<file path="config.mk">
export PLATFORM = asap7
export DESIGN_NAME = uart_tx_engine
export DESIGN_NICKNAME = d
export VERILOG_FILES = /design/src/rtl/uart_tx_engine.sv
export SDC_FILE = /design/constraint.sdc
export NUM_CORES = 1
export LEC_CHECK = 0
export ABC_AREA = 1
export BUFFER_PORTS_ARGS = -buffer_cell BUFx4_ASAP7_75t_R
export CAP_MARGIN = 40
export CORE_MARGIN = 2.5
export CORE_UTILIZATION = 61
export CORNER = WC
export CTS_BUF_LIST = BUFx4_ASAP7_75t_R
export DETAILED_ROUTE_END_ITERATION = 16
export PLACE_DENSITY_LB_ADDON = 0.12
export SYNTH_ARGS = -nofsm -noshare
export SYNTH_HDL_FRONTEND = slang
export SYNTH_SLANG_ARGS = --single-unit
</file>
<file path="constraint.sdc">
# times in ps, capacitances in fF
create_clock -name clk -period 570 [get_ports clk]
set_clock_uncertainty 5 [all_clocks]
set_input_delay 28.5 -clock clk [delete_from_list [all_inputs] [get_ports clk]]
set_output_delay 28.5 -clock clk [all_outputs]
set_load 0.5 [all_outputs]
</file>
<file path="src/rtl/uart_tx_engine.sv">
// rtl/uart_tx_engine.sv - UART transmit engine: FIFO fetch and start/data/parity/stop serialiser
module uart_tx_engine #(
  parameter int DATA_WIDTH     = 10,
  parameter int BAUD_DIV_WIDTH = 16
) (
  input  logic                      clk,
  input  logic                      rstn,
  input  logic                      r_tx_en,
  input  logic [BAUD_DIV_WIDTH-1:0] r_baud_div,
  input  logic [2:0]                r_data_bits,
  input  logic                      r_parity_en,
  input  logic                      r_parity_odd,
  input  logic                      r_stop2,
  input  logic                      tx_fifo_empty,
  input  logic [DATA_WIDTH-1:0]     tx_fifo_rdata,
  output logic                      tx_fifo_re,
  output logic                      txd,
  output logic                      tx_busy,
  output logic                      tx_done
);

  typedef enum logic [2:0] {
    S_IDLE,
    S_FETCH,
    S_LOAD,
    S_START,
    S_DATA,
    S_PARITY,
    S_STOP
  } state_t;

  state_t                    state;
  state_t                    state_nxt;

  // Frame-local copies of the configuration, frozen at LOAD
  logic [BAUD_DIV_WIDTH-1:0] div_l;
  logic [3:0]                nbits_l;
  logic                      par_en_l;
  logic                      par_odd_l;
  logic                      stop2_l;

  logic [8:0]                shift_reg;
  logic [BAUD_DIV_WIDTH-1:0] baud_cnt;
  logic [3:0]                bit_idx;
  logic                      stop_idx;
  logic                      par_acc;

  logic                      bit_end;
  logic [3:0]                nbits_sel;
  logic                      unused_rdata;

  // Word bits above the 9-bit payload carry nothing for the transmitter
  assign unused_rdata = ^tx_fifo_rdata[DATA_WIDTH-1:9];

  // A bit period ends on the cycle the down-counter sits at zero
  assign bit_end = (baud_cnt == '0);
  assign tx_busy = (state != S_IDLE);

  // Data length code: 0..4 select 5..9 bits, the reserved codes fall back to 9
  always_comb begin
    nbits_sel = 4'd9;
    if (r_data_bits <= 3'd4) begin
      nbits_sel = {1'b0, r_data_bits} + 4'd5;
    end
  end

  // State register
  always_ff @(posedge clk or negedge rstn) begin
    if (!rstn) begin
      state <= S_IDLE;
    end else begin
      state <= state_nxt;
    end
  end

  // Next-state logic with the FIFO read strobe and end-of-frame pulse
  always_comb begin
    state_nxt  = state;
    tx_fifo_re = 1'b0;
    tx_done    = 1'b0;
    case (state)
      S_IDLE: begin
        if (r_tx_en && !tx_fifo_empty) begin
          tx_fifo_re = 1'b1;
          state_nxt  = S_FETCH;
        end
      end
      S_FETCH: state_nxt = S_LOAD;
      S_LOAD:  state_nxt = S_START;
      S_START: begin
        if (bit_end) begin
          state_nxt = S_DATA;
        end
      end
      S_DATA: begin
        if (bit_end && (bit_idx == nbits_l - 4'd1)) begin
          state_nxt = par_en_l ? S_PARITY : S_STOP;
        end
      end
      S_PARITY: begin
        if (bit_end) begin
          state_nxt = S_STOP;
        end
      end
      S_STOP: begin
        if (bit_end && (stop_idx == stop2_l)) begin
          tx_done   = 1'b1;
          state_nxt = S_IDLE;
        end
      end
      default: state_nxt = S_IDLE;
    endcase
  end

  // Line driver: start low, data LSB first, parity from the running XOR, idle/stop high
  always_comb begin
    txd = 1'b1;
    case (state)
      S_START:  txd = 1'b0;
      S_DATA:   txd = shift_reg[0];
      S_PARITY: txd = par_acc ^ par_odd_l;
      default:  txd = 1'b1;
    endcase
  end

  // Frame datapath: capture word and config at LOAD, then pace bits with the baud counter
  always_ff @(posedge clk or negedge rstn) begin
    if (!rstn) begin
      shift_reg <= '0;
      div_l     <= '0;
      baud_cnt  <= '0;
      nbits_l   <= '0;
      par_en_l  <= 1'b0;
      par_odd_l <= 1'b0;
      stop2_l   <= 1'b0;
      bit_idx   <= '0;
      stop_idx  <= 1'b0;
      par_acc   <= 1'b0;
    end else begin
      case (state)
        S_LOAD: begin
          shift_reg <= tx_fifo_rdata[8:0];
          div_l     <= r_baud_div;
          baud_cnt  <= r_baud_div;
          nbits_l   <= nbits_sel;
          par_en_l  <= r_parity_en;
          par_odd_l <= r_parity_odd;
          stop2_l   <= r_stop2;
          bit_idx   <= '0;
          stop_idx  <= 1'b0;
          par_acc   <= 1'b0;
        end
        S_START, S_DATA, S_PARITY, S_STOP: begin
          if (bit_end) begin
            baud_cnt <= div_l;
            if (state == S_DATA) begin
              shift_reg <= {1'b0, shift_reg[8:1]};
              par_acc   <= par_acc ^ shift_reg[0];
              bit_idx   <= bit_idx + 4'd1;
            end
            if (state == S_STOP) begin
              stop_idx <= 1'b1;
            end
          end else begin
            baud_cnt <= baud_cnt - 1'b1;
          end
        end
        default: ;
      endcase
    end
  end

endmodule

</file>
==> results by group, run 1 <==
Power
  • Max VDD drop: 0.00343 V
  • Power Total: 0.686 mW
  • Power share of the clock group: 9.5%
  • Leak Pwr: 629 nW
  • Internal: 0.359 mW
  • NetSw: 0.327 mW
  • Reg power frac: 28.3%
  • P per Cell Area: 9990 nW/um2
  • Gate power share: 62.3%
  • Sw Ratio: 47.6%

Flow run
  • Maxcap violations: 0

Clock network
  • CTS Sinks: 57
  • CTS Buffer Depth: 2
  • CTS tree: done
  • CTS clock-pin slew for the worst setup and hold paths: 34 ps
  • H-tree levels: 3
  • Clock Latency Late Sink: 91 ps
  • CTS Root Cell: BUFx4
  • CTS Buf Count: 9

Worst setup path
  • Crit path kind: reg -> reg
  • Kind of end point of the critical path: flop
  • R2R depth: 9
  • Crit-path max FO: 20
  • CP arrival: 601 ps
  • CP required: 627 ps
  • Startpoint Class: flop
  • Reg2reg setup slack: 27 ps

Timing
  • Worst rel slew slack: 50.5%
  • WHS: -1.01 ps
  • RSZ-0062 raised after global routing: false
  • FMAX: 1.84 GHz
  • Tightest Pin Transition: 158 ps
  • Final setup viols: 0
  • Crit path time final: between 500 and 600 ps
  • Final hold vios: 1
  • Sum of negative setup slack: 0 ps
  • Final Max Tran Viols: 0
  • Fin crit share: a little over nine tenths

Detailed routing
  • DR WL/cell: 1.71 um
  • Total detailed-routing wirelength: 1.07 mm
  • Post-DRT Antenna Nets: 0
  • DRT iter0 DRCs: 62
  • Via count: 3946
  • Via/cell ratio: 6.27
  • DRC: 0
  • Drt first pass iters: 4

Synth
  • Top cell type's share of synthesized area: about 40%
  • Synth top area cells: DFFASRHQNx1 (39%), OAI21x1 (10%), NOR2x1 (9.0%)
  • Synth Warn #: 1
  • Post-synthesis sequential area ratio: between 30% and 40%
  • Async SR Flop Fraction: 100%
  • Area leader, netlist: DFFASRHQNx1
  • Post-synthesis register bit count: 57
  • Top FF cell, synth: DFFASRHQNx1
  • Syn_area_per_cell: 0.137 um2
  • Synthesized cell area: 55.4 um2
  • Number of library cell types mapped by synthesis: 34
  • Post-Syn Instances: around 400

Placed design
  • Cell Area, Placed: around 63 um2
  • Port Buffer Count: 38
  • Dpl hpwl: roughly 760 um
  • Placer Congestion: 0.539

Die
  • Initial Util: 63.8%
  • Core area: 86.8 um2
  • I/O pin total: 40
  • Die area: 211 um2
  • Cell row count: 34
  • Die width: between 10 and 15 um
  • Die extent in y: between 10 and 15 um

Final layout
  • Nets@finish: 592
  • Share of cells above drive strength 1: 31.4%
  • Most frequent cells in the layout: BUFx2 (61), NOR2x1 (57), DFFASRHQNx1 (57), TIEHIx1 (57), OAI21x1 (49)
  • Most common cell after layout, fill and taps aside: BUFx2
  • Diode count: 0
  • Area grow syn2layout: 24.0%
  • Finished Cell Area: 68.6 um2

GRT
  • Number of global-route vias before repair: 3781
  • First-pass GRT wire length: about 1.8 mm
  • Largest net degree at the start of global routing: 39
  • Tot GR Track Use: ~6.3%
  • Grt ovf: 0

Outcome
  • Outcome: finished, violations left
  • Failing checks: negative hold slack

Worst hold path
  • Worst Hold Class: in -> async
[area by class of cell]
type	instances	area (um2)
clock buffers	9	0.919
clock inverters	7	0.569
fillers	433	18.1
inverters	47	2.14
multi-input cells	281	30.1
flip-flops and latches	57	21.6
well taps	68	1.98
tie cells	57	2.49
repair buffers	103	8.79
[power by group through the flow]
stage                     logic [mW]  registers [mW]  clock network, mW
after floorplan                0.379           0.189                  0
after global placement         0.413           0.194                  0
after detailed placement       0.420           0.195                  0
after CTS                      0.426           0.193             0.0652
after global routing           0.449           0.197             0.0685
final                          0.427           0.194             0.0650
[worst paths after layout]
check	startpoint	end
setup reg to reg	baud_cnt[0]$_DFFE_PN0P_	par_acc$_DFFE_PN0P_
setup / recovery	baud_cnt[0]$_DFFE_PN0P_	par_acc$_DFFE_PN0P_
hold / removal	rstn	bit_idx[2]$_DFFE_PN0P_
max in group asynchronous	rstn	baud_cnt[0]$_DFFE_PN0P_
hold reg to reg	baud_cnt[3]$_DFFE_PN0P_	baud_cnt[3]$_DFFE_PN0P_
min in group clk	r_baud_div[7]	baud_cnt[7]$_DFFE_PN0P_
[metal layers]
layer | up-vias | wire [um] | GRT usage [%]
M1 | 1551 | - | -
M2 | 2175 | 376 | 12.7
M3 | 181 | 571 | 13.9
M4 | 39 | 75 | 2.10
M5 | 0 | 49 | 1.76
M6 | 0 | 0 | 0
M7 | - | 0 | 0
[cells by family after synthesis]
group	synth area share, %
AND/OR/NAND/NOR	24.1
AO/OA/AOI/OAI	24.7
buffers and inverters	6.82
flip-flops	39.0
XOR/XNOR	5.24
other	0.0790
[synth_stat cells, types with 6 or more instances]
| cell | count |
|---|---|
| NAND2x1 | 47 |
| NOR2x1 | 57 |
| XOR2x2 | 16 |
| INVx1 | 44 |
| AOI21x1 | 15 |
| AO21x2 | 9 |
| OAI21x1 | 49 |
| BUFx2 | 9 |
| AO21x1 | 28 |
| AND2x2 | 9 |
| OA21x2 | 6 |
| DFFASRHQNx1 | 57 |
[repair_timing]
action / CTS / global route
pin swaps: 1 / 0
cloned: 0 / 0
hold endpoints to repair: 93 / 9
hold buffers: 43 / 9
resized for setup: 1 / 1
setup endpoints to repair: 1 / 1
setup buffers: 1 / 0
[worst max-delay path, cell delays in order (launching register included)]
cell and delay, ps:
DFFASRHQNx1 123, NAND2x2 50, NOR2x2 46, NAND2x2 36, BUFx3 50, OAI21x1 48
NAND2x2 50, INVx3 51, NOR2x1 24, AO21x2 29
[stage by stage]
step                      util, %  worst slack, ps  cells
after global placement       72.7             55.0    560
final                        79.1             26.8    629
after floorplan                 -             99.8    459
after CTS                    78.3             15.9    620
after detailed placement     72.7             47.3    560
after global routing         79.1             5.39    629
Note: power is estimated with default switching activity, not from simulation.
==> inputs of run 2 (changes only) <==
Settings changed: GPL_TIMING_DRIVEN from default to 0.
==> results by group, run 2 (synthesized netlist as in run 1, its figures left out) <==
Final layout
  • Most frequent cells in the layout: NOR2x1 (57), DFFASRHQNx1 (57), TIEHIx1 (57)
  • Share of cells above drive strength 1: 29.7% (-1.7 points)
  • Diode count: 0 (unchanged)
  • Finished Cell Area: 67.9 um2 (-1.1%)
  • Nets@finish: 580 (-2.0%)
  • Area grow syn2layout: 22.6%

GRT
  • Grt ovf: 0 (unchanged)
  • Number of global-route vias before repair: 3837 (+1.5%)
  • Largest net degree at the start of global routing: 57 (+46%)
  • First-pass GRT wire length: 1.81 mm (+2.1%)
  • Tot GR Track Use: 6.49% (+0.15 points)

Worst setup path
  • Worst r2r dst: baud_cnt[9]$_DFFE_PN0P_
  • CP arrival: 498 ps (-103 ps)
  • Kind of end point of the critical path: primary output
  • Reg2reg setup slack: 47 ps (+20 ps)
  • R2R depth: 8 (-1)
  • CP required: 537 ps (-91 ps)
  • Crit path max-delay cell type: DFFASRHQNx1
  • Critical Path, Cell by Cell: NAND2x2 > NOR2x1 > INVx1 > NOR3x2 > NAND2x1 > NOR3x1 > BUFx4
  • Slowest stage delay, CP: 119 ps (-4 ps)
  • Worst R2R Start: state[0]$_DFFE_PN0P_
  • Crit path kind: reg -> out
  • Crit-path max FO: 5 (-75%)
  • Startpoint Class: flop

Placed design
  • Pre-CTS setup slack: 51.1 ps (+3.80 ps)
  • Cell Area, Placed: 63.7 um2 (+0.95%)
  • Dpl hpwl: 837 um (+10%)
  • Placer Congestion: 0.521 (-3.3%)
  • Port Buffer Count: 38 (unchanged)

Clock network
  • Clock Latency Late Sink: 90 ps (-2 ps)
  • CTS Sinks: 57 (unchanged)
  • H-tree levels: 3 (unchanged)
  • CTS tree: done
  • CTS Buf Count: 9 (unchanged)
  • CTS Buffer Depth: 2 (unchanged)
  • CTS clock-pin slew for the worst setup and hold paths: 32 ps (-2 ps)
  • CTS Root Cell: BUFx4

Timing
  • Crit path time final: 531 ps (-12.0 ps)
  • Final hold vios: 0 (-1)
  • Final Max Tran Viols: 0 (unchanged)
  • FMAX: 1.88 GHz (+2.3%)
  • Sum of negative setup slack: 0 ps (unchanged)
  • Tightest Pin Transition: 205 ps (+46.4 ps)
  • Worst setup margin: 38.7 ps (+12.0 ps)
  • Final setup viols: 0 (unchanged)
  • RSZ-0062 raised after global routing: false
  • Worst rel slew slack: 36.0% (-14 points)
  • Fin crit share: 93.2% (-2.1 points)

Power
  • Internal: 0.365 mW (+1.7%)
  • Reg power frac: 27.8% (-0.5 points)
  • Gate power share: 63.5% (+1.2 points)
  • Power share of the clock group: 8.8% (-0.7 points)
  • P per Cell Area: 10200 nW/um2 (+2.5%)
  • NetSw: 0.330 mW (+0.97%)
  • Sw Ratio: 47.4% (-0.17 points)
  • Leak Pwr: 630 nW (+0.15%)
  • Power Total: 0.695 mW (+1.3%)
  • Max VDD drop: 0.00358 V (+4.4%)

Detailed routing
  • DR WL/cell: 1.79 um (+4.8%)
  • DRC: 0 (unchanged)
  • DRT iter0 DRCs: 114 (+84%)
  • Post-DRT Antenna Nets: 0 (unchanged)
  • Drt first pass iters: 4 (unchanged)
  • Via count: 3922 (-0.61%)
  • Via/cell ratio: 6.36 (+1.3%)
  • Total detailed-routing wirelength: 1.10 mm (+2.8%)

Worst hold path
  • Worst Hold Class: in -> reg
  • Critical hold path startpoint: r_baud_div[11]
  • Hold Crit Depth: 4
  • End of the worst hold path: baud_cnt[11]$_DFFE_PN0P_

Die
  • Die extent in y: 14.5 um (unchanged)
  • Core area: 86.8 um2 (unchanged)
  • I/O pin total: 40 (unchanged)
  • Initial Util: 63.8% (unchanged)
  • Die width: 14.5 um (unchanged)
  • Cell row count: 34 (unchanged)
  • Die area: 211 um2 (unchanged)

Flow run
  • Maxcap violations: 0 (unchanged)

Outcome
  • Outcome: completed
## run 2: cell types whose count changed in the layout (fill, tap and decap cells not counted), sizes merged
cell,before,now
BUF,112,100
## run 2: cell type report
type,count,area (um2)
Timing Repair Buffer,74,6.50
Clock buffer,9,0.919
Inverter,47,2.13
Buffer,17,1.65
Tap cell,68,1.98
Fill cell,445,18.9
Sequential cell,57,21.6
Tie cell,57,2.49
Multi-Input combinational cell,281,30.1
Clock inverter,7,0.467
## run 2: layer usage
| layer | track usage, % | vias to the layer above | wire length (um) |
|---|---|---|---|
| M1 | - | 1527 | - |
| M3 | 13.7 | 189 | 585 |
| M2 | 13.7 | 2171 | 379 |
| M7 | 0 | - | 0 |
| M6 | 0 | 0 | 0 |
| M5 | 2.64 | 0 | 56 |
| M4 | 1.28 | 35 | 81 |
## run 2: power groups by stage
stage | clock network [mW] | registers, mW | logic (mW)
finish | 0.0608 | 0.193 | 0.441
global route | 0.0635 | 0.196 | 0.465
CTS | 0.0612 | 0.192 | 0.441
detailed placement | 0 | 0.195 | 0.434
global placement | 0 | 0.193 | 0.428
floorplan | 0 | 0.189 | 0.379
## run 2: worst max path at each step
stage,startpoint,end,slack [ps],cells past startpoint
final,baud_cnt[8]$_DFFE_PN0P_,tx_done,39,7
after global routing,baud_cnt[8]$_DFFE_PN0P_,tx_done,16,7
after CTS,baud_cnt[1]$_DFFE_PN0P_,tx_done,5,7
after detailed placement,baud_cnt[0]$_DFFE_PN0P_,shift_reg[3]$_DFFE_PN0P_,51,9
after global placement,baud_cnt[0]$_DFFE_PN0P_,shift_reg[5]$_DFFE_PN0P_,56,9
after floorplan,baud_cnt[0]$_DFFE_PN0P_,bit_idx[3]$_DFFE_PN0P_,100,9
## run 2: through the flow
stage / cells / hold WS [ps] / util (%)
6_report: 617 / 2.66 / 78.3
5_1_grt: 617 / 0.164 / 78.3
4_1_cts: 609 / 0.175 / 77.5
3_5_place_dp: 565 / 72.4 / 73.4
3_3_place_gp: 565 / 71.8 / 73.4
2_1_floorplan: 459 / -4.75 / -
## run 2: repair_timing
item	4_1_cts	5_1_grt
setup buffers	1	3
pin swaps	0	1
gates resized for setup	1	1
hold buffers	27	5
hold endpoints to repair	90	5
endpoints found under the setup margin	1	1
## run 2: worst max-delay path: cells and delay by family, from the launching register on
| family | cells | cell delay (ps) |
|---|---|---|
| flops | 1 | 119 |
| buf+inv | 2 | 82 |
| simple gates | 5 | 206 |
==> inputs of run 3 (changes only) <==
Settings changed: BUFFER_PORTS_ARGS -buffer_cell BUFx4_ASAP7_75t_R to -buffer_cell BUFx3_ASAP7_75t_R.
==> results by group, run 3 (synthesized netlist as in run 1, its figures left out) <==
Worst setup path
  • CP required: 537 ps (about the same)
  • Crit path kind: reg -> out
  • Startpoint Class: flop
  • Crit path max-delay family: simple AND/OR/NAND/NOR gates
  • Slowest stage delay, CP: 114 ps (-5 ps)
  • Critical Path, Cell by Cell: NAND2x1 > NOR2x1 > INVx1 > NOR3x2 > NAND2x1 > NOR3x1 > BUFx3
  • Crit-path max FO: 5 (unchanged)
  • CP arrival: 518 ps (+20 ps)
  • Most frequent CP cell: NAND2x1
  • Crit path max-delay cell type: DFFASRHQNx1
  • Kind of end point of the critical path: primary output
  • Buffers & Inverters on Critical Path: 2 (unchanged)

Clock network
  • CTS Sinks: 57 (unchanged)
  • H-tree levels: 3 (unchanged)
  • CTS Buf Count: 9 (unchanged)
  • CTS clock-pin slew for the worst setup and hold paths: 32 ps (about the same)
  • Clock Latency Late Sink: 91 ps (+2 ps)
  • CTS Buffer Depth: 2 (unchanged)
  • CTS tree: done
  • CTS Root Cell: BUFx4

GRT
  • Largest net degree at the start of global routing: 58 (+1.8%)
  • First-pass GRT wire length: 1.89 mm (+4.1%)
  • Number of global-route vias before repair: 4015 (+4.6%)
  • Tot GR Track Use: 6.80% (+0.31 points)
  • Grt ovf: 0 (unchanged)

Final layout
  • Core Util, Final: 79.8% (+1.5 points)
  • Filler Cell Count: 451 (+1.3%)
  • Area of the multi-input gates: 30.1 um2 (-0.19%)
  • Diode count: 0 (unchanged)
  • Final Non-Filler Cells: 639 (+3.6%)
  • Flip-flop and latch area: 21.6 um2 (unchanged)
  • Most common cell after layout, fill and taps aside: BUFx2
  • Nets@finish: 602 (+3.8%)
  • Share of cells above drive strength 1: 32.2% (+2.5 points)
  • Area grow syn2layout: 25.0%
  • Most frequent cells in the layout: BUFx2 (66), NOR2x1 (57), DFFASRHQNx1 (57), TIEHIx1 (57), OAI21x1 (49)
  • Finished Cell Area: 69.2 um2 (+1.9%)

Die
  • Core area: 86.8 um2 (unchanged)
  • Die extent in y: 14.5 um (unchanged)
  • Die area: 211 um2 (unchanged)
  • Cell row count: 34 (unchanged)
  • Die width: 14.5 um (unchanged)
  • Initial Util: 63.8% (unchanged)
  • I/O pin total: 40 (unchanged)

Detailed routing
  • Total detailed-routing wirelength: 1.16 mm (+4.9%)
  • DRC: 0 (unchanged)
  • DR WL/cell: 1.81 um (+1.3%)
  • Drt first pass iters: 2 (-2)
  • Post-DRT Antenna Nets: 0 (unchanged)
  • Via/cell ratio: 6.30 (-0.96%)
  • DRT iter0 DRCs: 56 (-51%)
  • Via count: 4023 (+2.6%)

Outcome
  • Outcome: completed

Timing
  • Worst rel slew slack: 57.1% (+21 points)
  • Tightest Pin Transition: 137 ps (-67.5 ps)
  • Sum of negative setup slack: 0 ps (unchanged)
  • Final Max Tran Viols: 0 (unchanged)
  • FMAX: 1.81 GHz (-3.7%)
  • Final hold vios: 0 (unchanged)
  • WHS: 2.80 ps (+0.144 ps)
  • Final setup viols: 0 (unchanged)
  • Crit path time final: 551 ps (+20.1 ps)
  • Worst setup margin: 18.6 ps (-20.1 ps)
  • Fin crit share: 96.7% (+3.5 points)

Placed design
  • Port Buffer Count: 38 (unchanged)
  • Cell Area, Placed: 63.1 um2 (-0.87%)
  • Pre-CTS setup slack: 52.1 ps (+0.943 ps)
  • Placer Congestion: 0.524 (+0.46%)
  • Dpl hpwl: 832 um (-0.59%)
  • Placed cells: 565 (unchanged)

Power
  • Max VDD drop: 0.00375 V (+4.7%)
  • Leak Pwr: 649 nW (+2.9%)
  • Power Total: 0.700 mW (+0.65%)
  • P per Cell Area: 10100 nW/um2 (-1.3%)

Flow run
  • Maxcap violations: 0 (unchanged)

Worst hold path
  • Worst Hold Class: in -> reg
==> run 3: cell types whose count changed in the layout (fill, tap and decap cells not counted), sizes merged <==
cell  delta
BUF     +23
INV      -1
==> run 3: layout make-up <==
type                       instances  share of cell area, %
clock buffer                      10                   1.47
clock inverter                     6                  0.632
tap                               68                   2.87
buffer                            17                   2.38
sequential                        57                   31.2
inverter                          47                   3.08
multi-input combinational        281                   43.5
timing repair buffer              96                   11.3
tie                               57                   3.60
==> run 3: worst min-delay path, delay by kind of cell <==
family | cells | cell delay (ps)
compound gates | 2 | 62
buf+inv | 2 | 31
==> run 3: final timing paths <==
path / startpoint / endpoint / slack (ps) / cells past startpoint
min in group asynchronous: rstn / shift_reg[4]$_DFFE_PN0P_ / 10 / 4
max reg2reg: baud_cnt[0]$_DFFE_PN0P_ / par_acc$_DFFE_PN0P_ / 20 / 10
min reg2reg: nbits_l[3]$_DFFE_PN0P_ / nbits_l[3]$_DFFE_PN0P_ / 83 / 1
max: baud_cnt[8]$_DFFE_PN0P_ / tx_done / 19 / 7
max in group asynchronous: rstn / bit_idx[0]$_DFFE_PN0P_ / 433 / 5
min: r_data_bits[0] / nbits_l[0]$_DFFE_PN0P_ / 3 / 4
==> run 3: timing repair <==
action                     in CTS  in global routing
setup buffers                   0                  3
hold buffers                   52                  2
setup endpoints to repair       1                  1
gates resized for setup         1                  0
hold endpoints to repair      104                 27
gates cloned                    0                  0
pin swaps                       1                  1
==> run 3: power by group <==
part           switching, mW  internal [mW]  total [mW]  leakage, nW
clock network         0.0367         0.0278      0.0645         22.9
logic                  0.254          0.188       0.442          496
registers             0.0413          0.151       0.193          130
total                  0.332          0.366       0.700          649
==> run 3: metal layers <==
layer  vias up  GRT usage (%)  routed length (um)
M1        1571              -                   -
M5           0           2.31                  50
M4          40           1.82                  96
M6           0              0                   0
M7           -              0                   0
M3         214           14.4                 612
M2        2198           14.3                 396
